[config.mk]
export PLATFORM = asap7
export DESIGN_NAME = fourbyte_mem_master
export DESIGN_NICKNAME = d
export VERILOG_FILES = /design/src/rtl/fourbyte_mem_master.sv
export SDC_FILE = /design/constraint.sdc
export NUM_CORES = 1
export LEC_CHECK = 0
export BUFFER_PORTS_ARGS = -buffer_cell BUFx2_ASAP7_75t_R
export CAP_MARGIN = 10
export CORE_MARGIN = 1
export CORE_UTILIZATION = 51
export CORNER = BC
export CTS_CLUSTER_DIAMETER = 15
export DETAILED_ROUTE_END_ITERATION = 6
export GPL_TIMING_DRIVEN = 1
export PLACE_DENSITY = 0.89
export SETUP_SLACK_MARGIN = 15.0
export SYNTH_ARGS = -nofsm -noshare
export SYNTH_HDL_FRONTEND = slang
export SYNTH_SLANG_ARGS = --single-unit
[constraint.sdc]
# times in ps, capacitances in fF
create_clock -name clk -period 250 [get_ports clk]
set_clock_uncertainty 15 [all_clocks]
set_input_delay 12.5 -clock clk [delete_from_list [all_inputs] [get_ports clk]]
set_output_delay 12.5 -clock clk [all_outputs]
set_load 3 [all_outputs]
[src/rtl/fourbyte_mem_master.sv]
// Word-wide request sequencer for the four-byte memory: splits a 32-bit read or write
// into four byte accesses and reassembles read bytes into one word.
module fourbyte_mem_master (
   input  logic        clk,
   input  logic        rst,
   input  logic        req_valid,
   output logic        req_ready,
   input  logic        req_wr,
   input  logic [0:31] req_wdata,
   output logic        rsp_valid,
   output logic [0:31] rsp_rdata,
   output logic        mem_en,
   output logic        mem_wr,
   output logic [0:1]  mem_adr,
   output logic [0:7]  mem_data,
   input  logic [0:7]  mem_out
);

   typedef enum logic [2:0] {
      StIdle,
      StWrite,
      StRead,
      StReadLast,
      StDone
   } state_e;

   state_e      r_state, w_state_d;
   logic [1:0]  r_cnt, w_cnt_d, w_cnt_inc;
   logic [0:31] r_word, w_word_d;
   logic [0:31] r_rsp_rdata, w_rdata_d;
   logic        r_rsp_valid, w_rsp_valid_d;
   logic        r_req_ready, w_ready_d;
   logic        r_mem_en, w_en_d;
   logic        r_mem_wr, w_wr_d;
   logic [0:1]  r_mem_adr, w_adr_d;
   logic [0:7]  r_mem_data, w_data_d;

   // Byte k occupies word bits [8k:8k+7]; byte 0 is the MSB.
   function automatic logic [0:7] get_byte(input logic [0:31] w, input logic [1:0] k);
      logic [0:7] b;
      case (k)
         2'd0:    b = w[0:7];
         2'd1:    b = w[8:15];
         2'd2:    b = w[16:23];
         default: b = w[24:31];
      endcase
      return b;
   endfunction

   function automatic logic [0:31] set_byte(input logic [0:31] w, input logic [1:0] k,
                                            input logic [0:7] b);
      logic [0:31] r;
      r = w;
      case (k)
         2'd0:    r[0:7]   = b;
         2'd1:    r[8:15]  = b;
         2'd2:    r[16:23] = b;
         default: r[24:31] = b;
      endcase
      return r;
   endfunction

   // Outputs are registered: next-cycle output values are computed alongside the next state.
   always_comb begin
      w_state_d     = r_state;
      w_cnt_d       = r_cnt;
      w_word_d      = r_word;
      w_rdata_d     = r_rsp_rdata;
      w_rsp_valid_d = 1'b0;
      w_ready_d     = 1'b0;
      w_en_d        = 1'b0;
      w_wr_d        = 1'b0;
      w_adr_d       = 2'd0;
      w_data_d      = 8'd0;
      w_cnt_inc     = r_cnt + 2'd1;

      unique case (r_state)
         StIdle: begin
            w_ready_d = 1'b1;
            if (req_valid) begin
               w_word_d  = req_wdata;
               w_cnt_d   = 2'd0;
               w_ready_d = 1'b0;
               w_en_d    = 1'b1;
               if (req_wr) begin
                  w_state_d = StWrite;
                  w_wr_d    = 1'b1;
                  w_data_d  = req_wdata[0:7];
               end else begin
                  w_state_d = StRead;
               end
            end
         end
         StWrite: begin
            w_cnt_d = w_cnt_inc;
            if (r_cnt == 2'd3) begin
               w_state_d     = StDone;
               w_rsp_valid_d = 1'b1;
            end else begin
               w_en_d   = 1'b1;
               w_wr_d   = 1'b1;
               w_adr_d  = w_cnt_inc;
               w_data_d = get_byte(r_word, w_cnt_inc);
            end
         end
         StRead: begin
            w_cnt_d = w_cnt_inc;
            // mem_out lags the address by one cycle, so it belongs to the previous byte.
            if (r_cnt != 2'd0) begin
               w_word_d = set_byte(r_word, r_cnt - 2'd1, mem_out);
            end
            if (r_cnt == 2'd3) begin
               w_state_d = StReadLast;
            end else begin
               w_en_d  = 1'b1;
               w_adr_d = w_cnt_inc;
            end
         end
         StReadLast: begin
            w_word_d      = set_byte(r_word, 2'd3, mem_out);
            w_rdata_d     = w_word_d;
            w_rsp_valid_d = 1'b1;
            w_state_d     = StDone;
         end
         StDone: begin
            w_state_d = StIdle;
            w_ready_d = 1'b1;
         end
         default: begin
            w_state_d = StIdle;
         end
      endcase
   end

   always_ff @(posedge clk or posedge rst) begin
      if (rst) begin
         r_state     <= StIdle;
         r_cnt       <= 2'd0;
         r_word      <= 32'd0;
         r_rsp_rdata <= 32'd0;
         r_rsp_valid <= 1'b0;
         r_req_ready <= 1'b1;
         r_mem_en    <= 1'b0;
         r_mem_wr    <= 1'b0;
         r_mem_adr   <= 2'd0;
         r_mem_data  <= 8'd0;
      end else begin
         r_state     <= w_state_d;
         r_cnt       <= w_cnt_d;
         r_word      <= w_word_d;
         r_rsp_rdata <= w_rdata_d;
         r_rsp_valid <= w_rsp_valid_d;
         r_req_ready <= w_ready_d;
         r_mem_en    <= w_en_d;
         r_mem_wr    <= w_wr_d;
         r_mem_adr   <= w_adr_d;
         r_mem_data  <= w_data_d;
      end
   end

   assign req_ready = r_req_ready;
   assign rsp_valid = r_rsp_valid;
   assign rsp_rdata = r_rsp_rdata;
   assign mem_en    = r_mem_en;
   assign mem_wr    = r_mem_wr;
   assign mem_adr   = r_mem_adr;
   assign mem_data  = r_mem_data;

endmodule

Word-level counts from Yosys, hierarchy flattened
Index checks and enable logic that the tools add are counted.
Widths: inputs -> output; s select.
Storage, ports and cells
  register bits: 83
  input bits: 44
  output and inout port bits: 46
  logic and storage cells: 79
Cells by class
  add/sub/neg operators: 2
  eq/ne operators: 17
  mux-type cells: 31
  bitwise operators: 1
  reductions and logical operators: 15
Operators by type and width (count)
  $pmux 32 s3: 1
  $mux 32: 2
  $mux 8: 7
  $pmux 8 s3: 1
  $pmux 8 s2: 1
  $reduce_and 5->1: 3
  $pmux 3 s4: 1
  $ne 2x2->1 const B: 5
  $mux 3: 3
  $mux 2: 4
  $pmux 1 s2: 4
  $eq 2x2->1 const B: 3
  $eq 3x2->1 const B: 2
  $mux 1: 6
  $ne 2x1->1 const B: 3
  $reduce_bool 2->1: 3
  $eq 2x1->1 const B: 2
  $logic_not 2->1: 2
  $pmux 2 s2: 1
  $reduce_and 4->1: 1
  $eq 3x1->1 const B: 1
  $eq 3x3->1 const B: 1
  $logic_not 3->1: 1
  $reduce_and 3->1: 1
  other kinds (7): 7

Logic depth before layout (Yosys ltp)
Gate-level depths: netlist (run 1).
  word-level depth: 6
  mapped depth: 6
  mapped depth without buffers: 4

Least setup slack after synthesis (run 1)
No wires, ideal clock.
  path kind: flip-flop to flip-flop
  from: register r_state[1]
  to: register r_word[24] (netlist bit)
  setup time: 14.6 ps
  data arrival time: 155.4 ps
  required time: 220.4 ps
  slack: 64.9 ps
  cell stages (with the launch flop): 7
  path buffers: 2
  clock period less this slack: 185.1 ps
  path through: DFFASRHQNx1 -> BUFx6f -> NOR2x1 -> OAI21x1 -> BUFx6f -> NAND2x1 -> OA21x2
On the way
  cells in the longest elaborated chain, start to end: 3
  elaborated cells on any way between the ends: 9
RTL lines
  start, declared: RTL line 27  | state_e r_state, w_state_d;
  start signal, assigned: RTL line 137  | r_state <= StIdle;
  start signal, assigned: RTL line 148  | r_state <= w_state_d;
  $eq 3x2->1 or $logic_not 3->1 (tied branches): RTL line 77  | unique case (r_state)
  $ne 2x2->1 (no source line) or $reduce_bool 3->1 (tied branches)
  $reduce_and 4->1 (no source line)
  end signal, assigned: RTL line 150  | r_word <= w_word_d;
  end, declared: RTL line 29  | logic [0:31] r_word, w_word_d;
Parallel ways exist; a longest one is shown, timed or not.
A chain may end at the register's enable or synchronous reset.

Final worst setup path (run 1)
  from: register r_state[0]
  to: register r_rsp_rdata, in the netlist rsp_rdata[10]
On the way
  cells in the longest elaborated chain, start to end: 1
RTL lines
  $eq 3x2->1: RTL line 77
  end signal, assigned: RTL line 151  | r_rsp_rdata <= w_rdata_d;
  end, declared: RTL line 30  | logic [0:31] r_rsp_rdata, w_rdata_d;
No other way between the ends.

==> flow_results.org, run 1 <==
** Clock tree
- Source-to-sink clock delay at the later pin of the worst-skew pair :: 48 ps
- The clock tree synthesis step divided the H-tree into 3 levels.
- Number of clock buffers inserted by TritonCTS :: 9
- Maximum clock path buffer count :: 2
- Total clock sinks :: 83
- TritonCTS built the clock tree.
- Root buffer cell :: BUFx4_ASAP7_75t_R
- Clock-pin slew was measured on the worst setup and hold paths at 18 ps.

** Worst hold path
- The worst hold path begins at req_valid.
- Hold-critical path depth :: 5
- HP Class :: in2reg

** Die
- Row count :: 40
- For this configuration, the core starts out at a cell density of 52.5%.
- Chip height :: 13.1 µm
- After floorplanning, the core was sized to cover 119 µm².
- The floorplan step defined a die boundary enclosing 171 µm².
- IO Pins :: 90
- Horiz. Die Dim :: 13.1 µm

** STA
- Worst-case setup margin in the final layout :: 28.7 ps
- Adding up every negative setup slack in the final design gives 0 ps.
- Final Hold Viols :: 0
- For the pin with the worst max-slew slack, the measured transition is 98.3 ps.
- Shortest period the worst path allows :: 221 ps
- Tcrit/Tclk final :: 88.5%
- For this run, the top clock speed supported by timing is 4.52 GHz.
- Final slew viol count :: 0
- Worst-case headroom to the max-slew limit :: 69.3%
- RSZ-0062 raised after global routing :: no
- Total setup violations reported at the end of the flow :: 0

** Routing
- The routed layout has 5343 vias.
- After detailed routing, the average wire length per cell comes to 1.88 µm.
- Detailed Routing Iterations Pass 1 :: 4
- For this block, the initial DRC count from the detailed router was 148.
- The count of nets left with antenna violations once routing finished came out at 0.
- Total routed wirelength :: 1550 µm
- Detail-routed via count per cell :: 6.50
- Drc violations :: 0

** Final layout
- Combined area of the multi-input logic cells :: 25.4 µm²
- At the end of the flow, the number of nets in the layout was 781.
- In the final layout, the share of cells above drive strength 1 is 47.8%.
- The count of cells in the finished layout, fillers not included, comes to 822.
- Growth of design area from synthesis to finish :: 37.8%
- After filler insertion, the fill cell instance count of the layout stands at 554.
- 0 antenna diodes ended up in the layout.
- Sequential standard cell area :: 31.5 µm²

** Power
- Pwr Density :: 35700 nW/µm²
- Worst-case vdd ir drop :: 16.6 mV
- After layout, the design draws a total of 3.07 mW.
- Lkg Pwr :: 40.9 nW

** Synthesis
- DFFASRHQNx1_ASAP7_75t_R takes more of the synthesized area than any other cell.
- The most used flip-flop cell after synthesis is DFFASRHQNx1_ASAP7_75t_R.
- For this run, the number of Yosys warnings is 1.
- Sequential cells were found to cover 50.4% of the synthesized design area.
- Most frequently used cell type in the post-synthesis netlist :: DFFASRHQNx1_ASAP7_75t_R
- Counting distinct cell types in the post-synthesis netlist gives 31.
- Summing every instance area after synthesis gives 62.4 µm².
- Sorting the synthesized cells by area gives the leading types as DFFASRHQNx1_ASAP7_75t_R, OA21x2_ASAP7_75t_R, NAND2x1_ASAP7_75t_R, INVx1_ASAP7_75t_R, AO21x1_ASAP7_75t_R.
- Post-synth top area share :: 50.4%
- Synthesis produced 424 cells.
- Register bit count reported by yosys :: 83
- Fraction of registers with async set or reset after synthesis :: 100%
- After synthesis, the most frequently instantiated cells are DFFASRHQNx1_ASAP7_75t_R, INVx1_ASAP7_75t_R, OA21x2_ASAP7_75t_R.
- Avg Inst Size Synth :: 0.147 µm²

** Setup path
- The worst setup path is launched from a flop.
- Along the worst path, the maximum fanout reaches 48.
- Together, buffers and inverters on the worst path number 2.
- The critical path runs through a total of 4 cells.
- Slowest cell on the critical path :: DFFASRHQNx1_ASAP7_75t_R
- Arrival time at the worst endpoint :: 240 ps
- Endpoint class of the critical path :: flop
- Top Family by Delay on Critical Path :: flip-flops
- Crit Path Category :: reg2reg
- Required time at the endpoint of the critical path :: 269 ps
- Cell depth of the worst flop-to-flop path :: 4
- Crit. Startpoint :: r_state[0]
- In this run the critical register-to-register path is launched from r_state[0].
- In this design, the stage delay of the slowest critical-path cell is 68 ps.
- Walking the worst path, the cells encountered are INVx1, AND3x1, BUFx6f, OA21x2.

** Job
- Max-cap check violation count :: 0

** Global routing
- After global routing the overflow that remains totals 0.
- Via count of the first global-routing pass :: 5033
- Global routing used 11.4% of the available tracks across all layers.
- Global-route wire length before repair :: 2410 µm
- Entering global routing, the biggest net connects 49 pins.

** Placement
- IO buf count :: 89
- HPWL after DPL :: 1020 µm
- Once placement completed, the tool counted placed cells totaling 663.
- Placer's final routability congestion estimate :: 0.615
- Placement-stage worst setup slack :: 40.7 ps

** Outcome
- The run finished with clean final reports.
==> sequential cells by signal, indices dropped and copies added, names as in the netlist <==
register,count
r_state,3
rsp_valid,1
mem_adr,2
r_word,32
rsp_rdata,32
r_cnt,2
req_ready,1
mem_data,8
mem_wr,1
mem_en,1
==> where the power goes <==
part	internal, mW	switching, mW
Sequential	0.874	0.177
Combinational	0.853	0.839
Clock	0.160	0.170
==> layout by cell type, fill, tap and decap left out, types with 2 or more instances in the layout <==
cell,Yosys,layout
BUFx8_ASAP7_75t_R,0,2
BUFx2_ASAP7_75t_R,12,230
AO21x1_ASAP7_75t_R,28,28
NAND2x1_ASAP7_75t_R,53,52
BUFx4_ASAP7_75t_R,0,9
OA211x2_ASAP7_75t_R,9,9
AO22x1_ASAP7_75t_R,16,16
INVx1_ASAP7_75t_R,69,68
DFFASRHQNx1_ASAP7_75t_R,83,83
AO221x1_ASAP7_75t_R,8,8
BUFx3_ASAP7_75t_R,7,15
AOI22x1_ASAP7_75t_R,8,8
NOR2x1_ASAP7_75t_R,10,10
BUFx6f_ASAP7_75t_R,7,2
XOR2x2_ASAP7_75t_R,2,2
AND2x2_ASAP7_75t_R,3,3
INVx3_ASAP7_75t_R,0,2
TIEHIx1_ASAP7_75t_R,1,83
AOI21x1_ASAP7_75t_R,12,12
INVx2_ASAP7_75t_R,1,2
OR2x2_ASAP7_75t_R,2,2
NAND2x2_ASAP7_75t_R,2,3
AND3x1_ASAP7_75t_R,15,15
OA21x2_ASAP7_75t_R,66,66
==> final timing paths <==
kind,slack (ps),endpoint
worst max-delay path,29,rsp_rdata[10]
worst min-delay path,1,req_ready
worst max register to register,29,rsp_rdata[10]
worst min register to register,30,rsp_rdata[5]
max in group asynchronous,158,r_word[5]
min in group asynchronous,1,req_ready
==> worst min-delay path, stage by stage <==
cell                 delay (ps)
BUFx2_ASAP7_75t_R            10
BUFx2_ASAP7_75t_R            18
BUFx2_ASAP7_75t_R            16
AOI21x1_ASAP7_75t_R           6
BUFx2_ASAP7_75t_R            13
==> metal layers <==
| metal | track usage, % | up-vias | wire [µm] |
|---|---|---|---|
| M2 | 24.2 | 2769 | 436 |
| M1 | - | 1945 | - |
| M7 | 0 | - | 0 |
| M6 | 0 | 0 | 0 |
| M5 | 4.89 | 2 | 88 |
| M4 | 3.29 | 97 | 242 |
| M3 | 23.6 | 530 | 779 |
==> per-stage QoR <==
stage	utilization (%)	area [µm²]	hold slack [ps]
global route	72.3	86.0	0.0656
finish	72.3	86.0	0.993
detailed placement	61.9	73.7	13.2
global placement	61.9	73.7	13.3
CTS	71.8	85.5	-0.509
floorplan	-	66.0	-6.93
==> cell families (layout without fill, tap and decap cells) <==
kind of cell / count (synthesis) / in the layout / share of synthesized area (%)
and+or+nand+nor: 91 / 91 / 13.4
DFF: 83 / 83 / 50.4
other: 1 / 83 / 0.0701
AOI/OAI and AO/OA: 151 / 151 / 26.6
buffers and inverters: 96 / 332 / 8.95
xor gates and xnor gates: 2 / 2 / 0.514
==> what timing repair did <==
item                       CTS  global route
resized for setup            0             1
setup buffers                0             3
setup endpoints to repair    0             8
hold endpoints to repair    83             3
hold buffers               137             3
==> final cells by class <==
type / instances / share of cell area [%]
multi-input combinational: 244 / 29.5
tap: 80 / 2.71
inverter: 70 / 3.59
clock buffer: 13 / 1.83
clock inverter: 3 / 0.271
tie: 83 / 4.22
timing repair buffer: 246 / 21.3
sequential: 83 / 36.6
Note: power is estimated with default switching activity, not from simulation.
==> inputs of run 2 (changes only) <==
--- a/config.mk
+++ b/config.mk
@@ -7,6 +7,7 @@
 export LEC_CHECK = 0
 export BUFFER_PORTS_ARGS = -buffer_cell BUFx2_ASAP7_75t_R
 export CAP_MARGIN = 10
+export CORE_ASPECT_RATIO = 0.5
 export CORE_MARGIN = 1
 export CORE_UTILIZATION = 51
 export CORNER = BC
@@ -15,6 +16,7 @@
 export GPL_TIMING_DRIVEN = 1
 export PLACE_DENSITY = 0.89
 export SETUP_SLACK_MARGIN = 15.0
+export SLEW_MARGIN = 20
 export SYNTH_ARGS = -nofsm -noshare
 export SYNTH_HDL_FRONTEND = slang
 export SYNTH_SLANG_ARGS = --single-unit
==> run 2 against run 1 <==
The flow now finishes with violations (negative hold slack). Die area up 1.6%. Count of clock-buffer cells in the layout down 1. Core utilization up 0.31 points. Global-route usage up 0.56 points. Sequential cell count unchanged. Via count up 7.0%. Hold slack worse by 1.9 ps. Cell count down 2.3%. Critical path depth up 2. Sequential power about the same. First-iteration DRC count up 21%.
==> flow_results.org, run 2 (same netlist as run 1, synthesis figures left out) <==
** STA
- Worst-case headroom to the max-slew limit :: 67.4% (was 69.3%)
- The pin slew with the least headroom to its limit came to 104 ps (was 98.3 ps).
- The top achievable clock speed was 4.30 GHz (was 4.52 GHz).
- RSZ-0062 raised after global routing :: no (unchanged)
- Worst hold slack after final layout :: -0.866 ps (was 0.993 ps)
- Total setup violations reported at the end of the flow :: 0 (unchanged)
- Tcrit/Tclk final :: 93.1% (was 88.5%)
- The final count of pins violating max slew is 0 (unchanged).
- The minimum period implied by the final worst setup slack is 233 ps (was 221 ps).
- The setup total negative slack was 0 ps (unchanged).
- The number of failing hold endpoints at the final stage was 1 (was 0).

** Placement
- The post-DP HPWL came to 988 µm (was 1020 µm).
- IO buf count :: 89 (unchanged)
- Total placed cells including tap cells :: 637 (was 663)
- The routability congestion estimate from global placement is 0.588 (was 0.615).

** Setup path
- The startpoint of the worst setup timing path is r_state[2] (was r_state[0]).
- The source of the worst register-to-register timing path is r_state[2] (was r_state[0]).
- Crit Path Category :: reg2reg (unchanged)
- Required time at the endpoint of the critical path :: 271 ps (was 269 ps)
- The data arrival at the endpoint of the critical path came to 254 ps (was 240 ps).
- Reg2Reg Setup Slack :: 17 ps (was 29 ps)
- Endpoint class of the critical path :: flop (unchanged)
- The number of cells on the worst reg-to-reg path is 6 (was 4).
- Cells traversed along the worst timing path :: BUFx3, AND3x1, BUFx3, AO221x1, BUFx2, OA21x2 (was INVx1, AND3x1, BUFx6f, OA21x2)
- The peak fanout along the critical path came to 24 (was 48).
- Slowest cell on the critical path :: DFFASRHQNx1_ASAP7_75t_R (unchanged)
- Most frequent CP cell :: BUFx3_ASAP7_75t_R
- The delay of the slowest cell on the worst path was 60 ps (was 68 ps).
- CP endpoint :: r_word[17] (was rsp_rdata[10])
- The kind of launch point of the worst setup path is a flop (unchanged).
- The endpoint of the most critical register-to-register path was r_word[17] (was rsp_rdata[10]).

** Routing
- The total wire length after detailed routing came to 1810 µm (was 1550 µm).
- Detailed Route Iter0 Violations :: 179 (was 148)
- Routed length per placed instance :: 2.25 µm (was 1.88 µm)
- Detail-routed via count per cell :: 7.12 (was 6.50)
- Total number of vias :: 5719 (was 5343)
- The number of nets still failing antenna checks after routing is 0 (unchanged).
- Drc violations :: 0 (unchanged)
- The iteration count of the initial detailed-routing pass came to 4 (unchanged).

** Job
- The max capacitance violation total was 0 (unchanged).

** Die
- The I/O pin count came to 90 (unchanged).
- Row count :: 28 (was 40)
- Die Outline Area :: 173 µm² (was 171 µm²)
- The die outline width is 17.6 µm (was 13.1 µm).
- The effective utilization at floorplan is 52.9% (was 52.5%).
- The area inside the core boundary is 118 µm² (was 119 µm²).
- Chip height :: 9.82 µm (was 13.1 µm)

** Outcome
- Violated checks :: negative hold slack
- Status :: complete, but fails checks (was finished, final reports clean)

** Final layout
- Commonest cells after routing, fill and taps aside :: BUFx2_ASAP7_75t_R, DFFASRHQNx1_ASAP7_75t_R, TIEHIx1_ASAP7_75t_R (unchanged)
- Filler Cell Count :: 414 (was 554)
- Final antenna diode count :: 0 (unchanged)
- Growth of design area from synthesis to finish :: 37.2% (was 37.8%)
- Most common library cell in the layout ignoring fill and taps :: BUFx2_ASAP7_75t_R (unchanged)
- The net count of the finished layout was 786 (was 781).
- Non-filler instance count after layout :: 803 (was 822)
- The fraction of final layout cells sized beyond drive strength 1 came to 48.2% (was 47.8%).

** Clock tree
- The number of buffers added by the clock tree synthesis step is 9 (unchanged).
- The buffer depth of the longest clock path was 2 (unchanged).
- The clock sink count came to 83 (unchanged).
- The clock slew seen by the registers of the worst setup and hold paths is 20 ps (was 18 ps).
- The clock insertion delay at the later pin of the skew report is 50 ps (was 48 ps).
- Root buffer cell :: BUFx4_ASAP7_75t_R (unchanged)
- The number of H-tree levels was 3 (unchanged).
- The clock tree from TritonCTS is done (unchanged).

** Worst hold path
- The worst hold path startpoint is mem_out[1] (was req_valid).
- The class of the worst hold path was in2reg (unchanged).

** Global routing
- The number of global-route vias before repair is 5028 (was 5033).
- Largest net degree at the start of global routing :: 49 (unchanged)
- GRT Total Usage :: 12.0% (was 11.4%)
- The sum of overflow across all layers after global routing is 0 (unchanged).
- Global-route wire length before repair :: 2560 µm (was 2410 µm)

** Power
- Worst-case vdd ir drop :: 10.4 mV (was 16.6 mV)
- The static leakage is 41.3 nW (was 40.9 nW).
- The cell area power density was 36700 nW/µm² (was 35700 nW/µm²).
run 2: metal layers:
| layer | vias up | global-route usage (%) | routed length (µm) |
|---|---|---|---|
| M1 | 1955 | - | - |
| M2 | 2897 | 26.3 | 507 |
| M3 | 731 | 23.1 | 855 |
| M4 | 136 | 4.50 | 332 |
| M5 | 0 | 5.09 | 113 |
| M6 | 0 | 0 | 0 |
| M7 | - | 0 | 0 |
run 2: cell type report:
type                            instances  area, µm²  share of cell area [%]
Clock buffer                           12       1.50                    1.75
Tap cell                               56       1.63                    1.91
Multi-Input combinational cell        244       25.4                    29.6
Timing Repair Buffer                  251       18.6                    21.7
Inverter                               70       3.09                    3.61
Sequential cell                        83       31.5                    36.7
Clock inverter                          4      0.365                   0.426
Tie cell                               83       3.63                    4.24
run 2: critical path: cells and delay by family (launching register included):
kind,cells,cell delay (ps)
AND/OR/NAND/NOR,1,22
flip-flops,1,60
buffers and inverters,3,71
AO/OA/AOI/OAI,2,43
run 2: per-stage QoR:
| stage | hold slack, ps | area, µm² | power [mW] | util (%) | setup WS (ps) |
|---|---|---|---|---|---|
| 2_1_floorplan | -6.93 | 66.0 | 2.30 | - | 64.9 |
| 3_3_place_gp | 12.8 | 72.8 | 2.52 | 61.7 | 49.9 |
| 5_1_grt | 0.402 | 85.6 | 3.21 | 72.6 | 16.9 |
| 6_report | -0.866 | 85.6 | 3.14 | 72.6 | 17.3 |
| 4_1_cts | -24.9 | 84.2 | 3.04 | 71.4 | 22.4 |
| 3_5_place_dp | 12.6 | 72.8 | 2.55 | 61.7 | 43.5 |
run 2: timing repair:
| item | in CTS | in global routing |
|---|---|---|
| setup endpoints to repair | 0 | 6 |
| hold buffers | 131 | 19 |
| endpoints found under the hold margin | 82 | 15 |
| resized for setup | 0 | 1 |
| setup buffers | 0 | 0 |
run 2: report_power, final:
part           switching, mW  internal (mW)  leakage [nW]
registers              0.194          0.873          9.92
logic                  0.873          0.859          29.8
clock network          0.186          0.160          1.49
run 2: worst min-delay path by stage:
| stage | slack [ps] | cells past startpoint | end |
|---|---|---|---|
| 3_3_place_gp | 13 | 2 | mem_data[1] |
| 3_5_place_dp | 13 | 2 | mem_data[1] |
| 2_1_floorplan | -7 | 1 | req_ready |
| 6_report | -0.9 | 6 | r_word[9] |
| 4_1_cts | -25 | 3 | r_word[18] |
| 5_1_grt | 0.4 | 6 | r_word[9] |
==> inputs of run 3 (changes only) <==
--- a/config.mk
+++ b/config.mk
@@ -14,7 +14,7 @@
 export CTS_CLUSTER_DIAMETER = 15
 export DETAILED_ROUTE_END_ITERATION = 6
 export GPL_TIMING_DRIVEN = 1
-export PLACE_DENSITY = 0.89
+export PLACE_DENSITY = 0.88
 export SETUP_SLACK_MARGIN = 15.0
 export SLEW_MARGIN = 20
 export SYNTH_ARGS = -nofsm -noshare
==> run 3 against run 2 <==
The run now ends clean. Die area unchanged. Largest power group unchanged. Wire length fell by 1.5%. Via count down 0.86%. Sequential share of layout area about the same. Combinational power hardly changed. Critical endpoint is now r_word[21]. Cell area hardly changed. Critical path depth did not move. Power shrank 0.90%. Count of clock-buffer cells in the layout fell by 2.
==> flow_results.org, run 3 (same netlist as run 1, synthesis figures left out) <==
** STA
- Final Hold Viols :: 0 (was 1)
- Worst-case headroom to the max-slew limit :: 62.9% (was 67.4%)
- RSZ-0062 raised after global routing: no (unchanged).
- Shortest period the worst path allows :: 236 ps (was 233 ps)
- Measured slew at the worst slew-check pin :: 119 ps (was 104 ps)
- The setup total negative slack is 0 ps (unchanged).
- Tcrit/Tclk final :: 94.3% (was 93.1%)
- Worst-case setup margin in the final layout :: 14.3 ps (was 17.3 ps)
- The top achievable clock speed is 4.24 GHz (was 4.30 GHz).
- Total setup violations reported at the end of the flow :: 0 (unchanged)
- Final slew viol count :: 0 (unchanged)

** Clock tree
- CTS tree :: done (unchanged)
- Maximum clock path buffer count :: 2 (unchanged)
- The clock root buffer is BUFx4_ASAP7_75t_R (unchanged).
- Postcts setup bufs :: 0 (unchanged)
- The number of buffers added by the clock tree synthesis step came to 9 (unchanged).
- The clock slew seen by the registers of the worst setup and hold paths is 23 ps (was 20 ps).
- The clock sink count was 83 (unchanged).
- The clock insertion delay at the later pin of the skew report was 50 ps (about the same).
- The number of H-tree levels is 3 (unchanged).

** Placement
- Area post-placement :: 72.9 µm² (was 72.8 µm²)
- The setup slack at placement is 47.1 ps (was 43.5 ps).
- IO buf count :: 89 (unchanged)
- The post-DP HPWL was 1000 µm (was 988 µm).
- Placer's final routability congestion estimate :: 0.554 (was 0.588)

** Power
- The post-route total power was 3.12 mW (was 3.14 mW).
- Pwr Density :: 36400 nW/µm² (was 36700 nW/µm²)
- Lkg Pwr :: 41.2 nW (was 41.3 nW)
- The peak supply drop came to 9.37 mV (was 10.4 mV).

** Final layout
- Post-layout util :: 72.6% (about the same)
- Share of final-layout standard cells stronger than drive strength 1 :: 48.1% (was 48.2%)
- The number of antenna repair diodes was 0 (unchanged).
- Most common library cell in the layout ignoring fill and taps :: BUFx2_ASAP7_75t_R (unchanged)
- The area growth from synthesis to layout was 37.3% (was 37.2%).
- The net count of the finished layout came to 785 (was 786).
- Final non-filler cell area :: 85.7 µm² (was 85.6 µm²)
- Commonest cells after routing, fill and taps aside :: BUFx2_ASAP7_75t_R, DFFASRHQNx1_ASAP7_75t_R, TIEHIx1_ASAP7_75t_R (unchanged)

** Setup path
- Slowest cell on the critical path :: DFFASRHQNx1_ASAP7_75t_R (unchanged)
- The number of cells on the worst reg-to-reg path came to 6 (unchanged).
- Critical path buffer and inverter count :: 3 (unchanged)
- Startpoint types :: flop (unchanged)
- The start-to-end type of the worst setup path is reg2reg (unchanged).
- Required time at the endpoint of the critical path :: 271 ps (about the same)
- The element type at the critical path end is a flop (unchanged).
- Longest individual stage delay on the worst path :: 60 ps (about the same)
- The setup slack of the worst register-to-register path came to 14 ps (was 17 ps).
- Critical path depth :: 6 (unchanged)
- Top Family by Delay on Critical Path :: buffers and inverters (unchanged)
- Cells traversed along the worst timing path: BUFx3, AND3x1, BUFx3, AO221x1, BUFx2, OA21x2 (unchanged).
- Most frequent CP cell :: BUFx3_ASAP7_75t_R (unchanged)
- Worst-path fanout max :: 24 (unchanged)
- The data arrival at the endpoint of the critical path is 257 ps (was 254 ps).

** Global routing
- Largest net degree at the start of global routing :: 37 (was 49)
- The number of global-route vias before repair came to 4957 (was 5028).
- GR Overflow Total :: 0 (unchanged)
- The total global-route track usage came to 11.9% (was 12.0%).
- Global-route wire length before repair :: 2550 µm (was 2560 µm)

** Die
- The I/O pin count is 90 (unchanged).
- Horiz. Die Dim :: 17.6 µm (unchanged)
- Chip height :: 9.82 µm (unchanged)
- The effective utilization at floorplan is 52.9% (unchanged).
- The floorplan row count came to 28 (unchanged).
- The total die area was 173 µm² (unchanged).
- The area inside the core boundary came to 118 µm² (unchanged).

** Job
- The max capacitance violation total was 0 (unchanged).

** Worst hold path
- HP Class :: in2reg (unchanged)
- Hold-critical path depth :: 6 (unchanged)

** Outcome
- Status :: finished, final reports clean (was complete, but fails checks)

** Routing
- The wire length on M2 came to 511 µm (was 507 µm).
- Total number of vias :: 5670 (was 5719)
- The per-cell via count in the routed design came to 7.07 (was 7.12).
- Routed length per placed instance :: 2.22 µm (was 2.25 µm)
- The total wire length after detailed routing was 1780 µm (was 1810 µm).
- Detailed Routing Iterations Pass 1 :: 4 (unchanged)
- The number of nets still failing antenna checks after routing came to 0 (unchanged).
- M4 Routed Length :: 310 µm (was 332 µm)
- Detailed Route Iter0 Violations :: 141 (was 179)
- Drc violations :: 0 (unchanged)
- M3 layer wire length in the routed design :: 846 µm (was 855 µm)
[run 3: per-layer routing]
layer,track usage (%),vias up,share of wire [%]
M7,0,-,0
M6,0.905,0,0.28
M5,4.26,4,6.0
M4,3.47,114,17
M3,23.4,714,48
M2,26.6,2885,29
M1,-,1953,-
[run 3: power breakdown]
group	total [mW]	internal (mW)	switching, mW	leakage (nW)
logic	1.74	0.861	0.875	29.9
clock network	0.321	0.130	0.192	1.32
registers	1.06	0.873	0.186	9.92
total	3.12	1.86	1.25	41.2
[run 3: layout make-up]
type                    instances  area [µm²]
multi-input cells             244        25.4
clock buffers                  10        1.15
flip-flops and latches         83        31.5
fillers                       460        32.3
well taps                      56        1.63
clock inverters                 6       0.744
tie cells                      83        3.63
inverters                      70        3.09
repair buffers                250        18.6
[run 3: worst min-delay path, delay by kind of cell]
family,cells,cell delay [ps]
buf+inv,4,52
compound gates,2,14
[run 3: worst paths after layout]
kind	from	endpoint
max	r_state[2]	r_word[21]
min	mem_out[7]	r_word[15]
max reg2reg	r_state[2]	r_word[21]
min reg2reg	r_word[5]	rsp_rdata[5]
max in group asynchronous	rst	mem_data[4]
min in group asynchronous	rst	req_ready
[run 3: per-stage QoR]
step           instances  hold slack (ps)
2_1_floorplan        506            -6.93
3_3_place_gp         638             12.8
3_5_place_dp         638             13.1
4_1_cts              788            -25.2
5_1_grt              802            0.615
6_report             802             2.23
[run 3: repair_timing]
item	CTS	global route
endpoints found under the setup margin	0	2
gates resized for setup	0	1
hold endpoints to repair	84	12
hold buffers	134	14
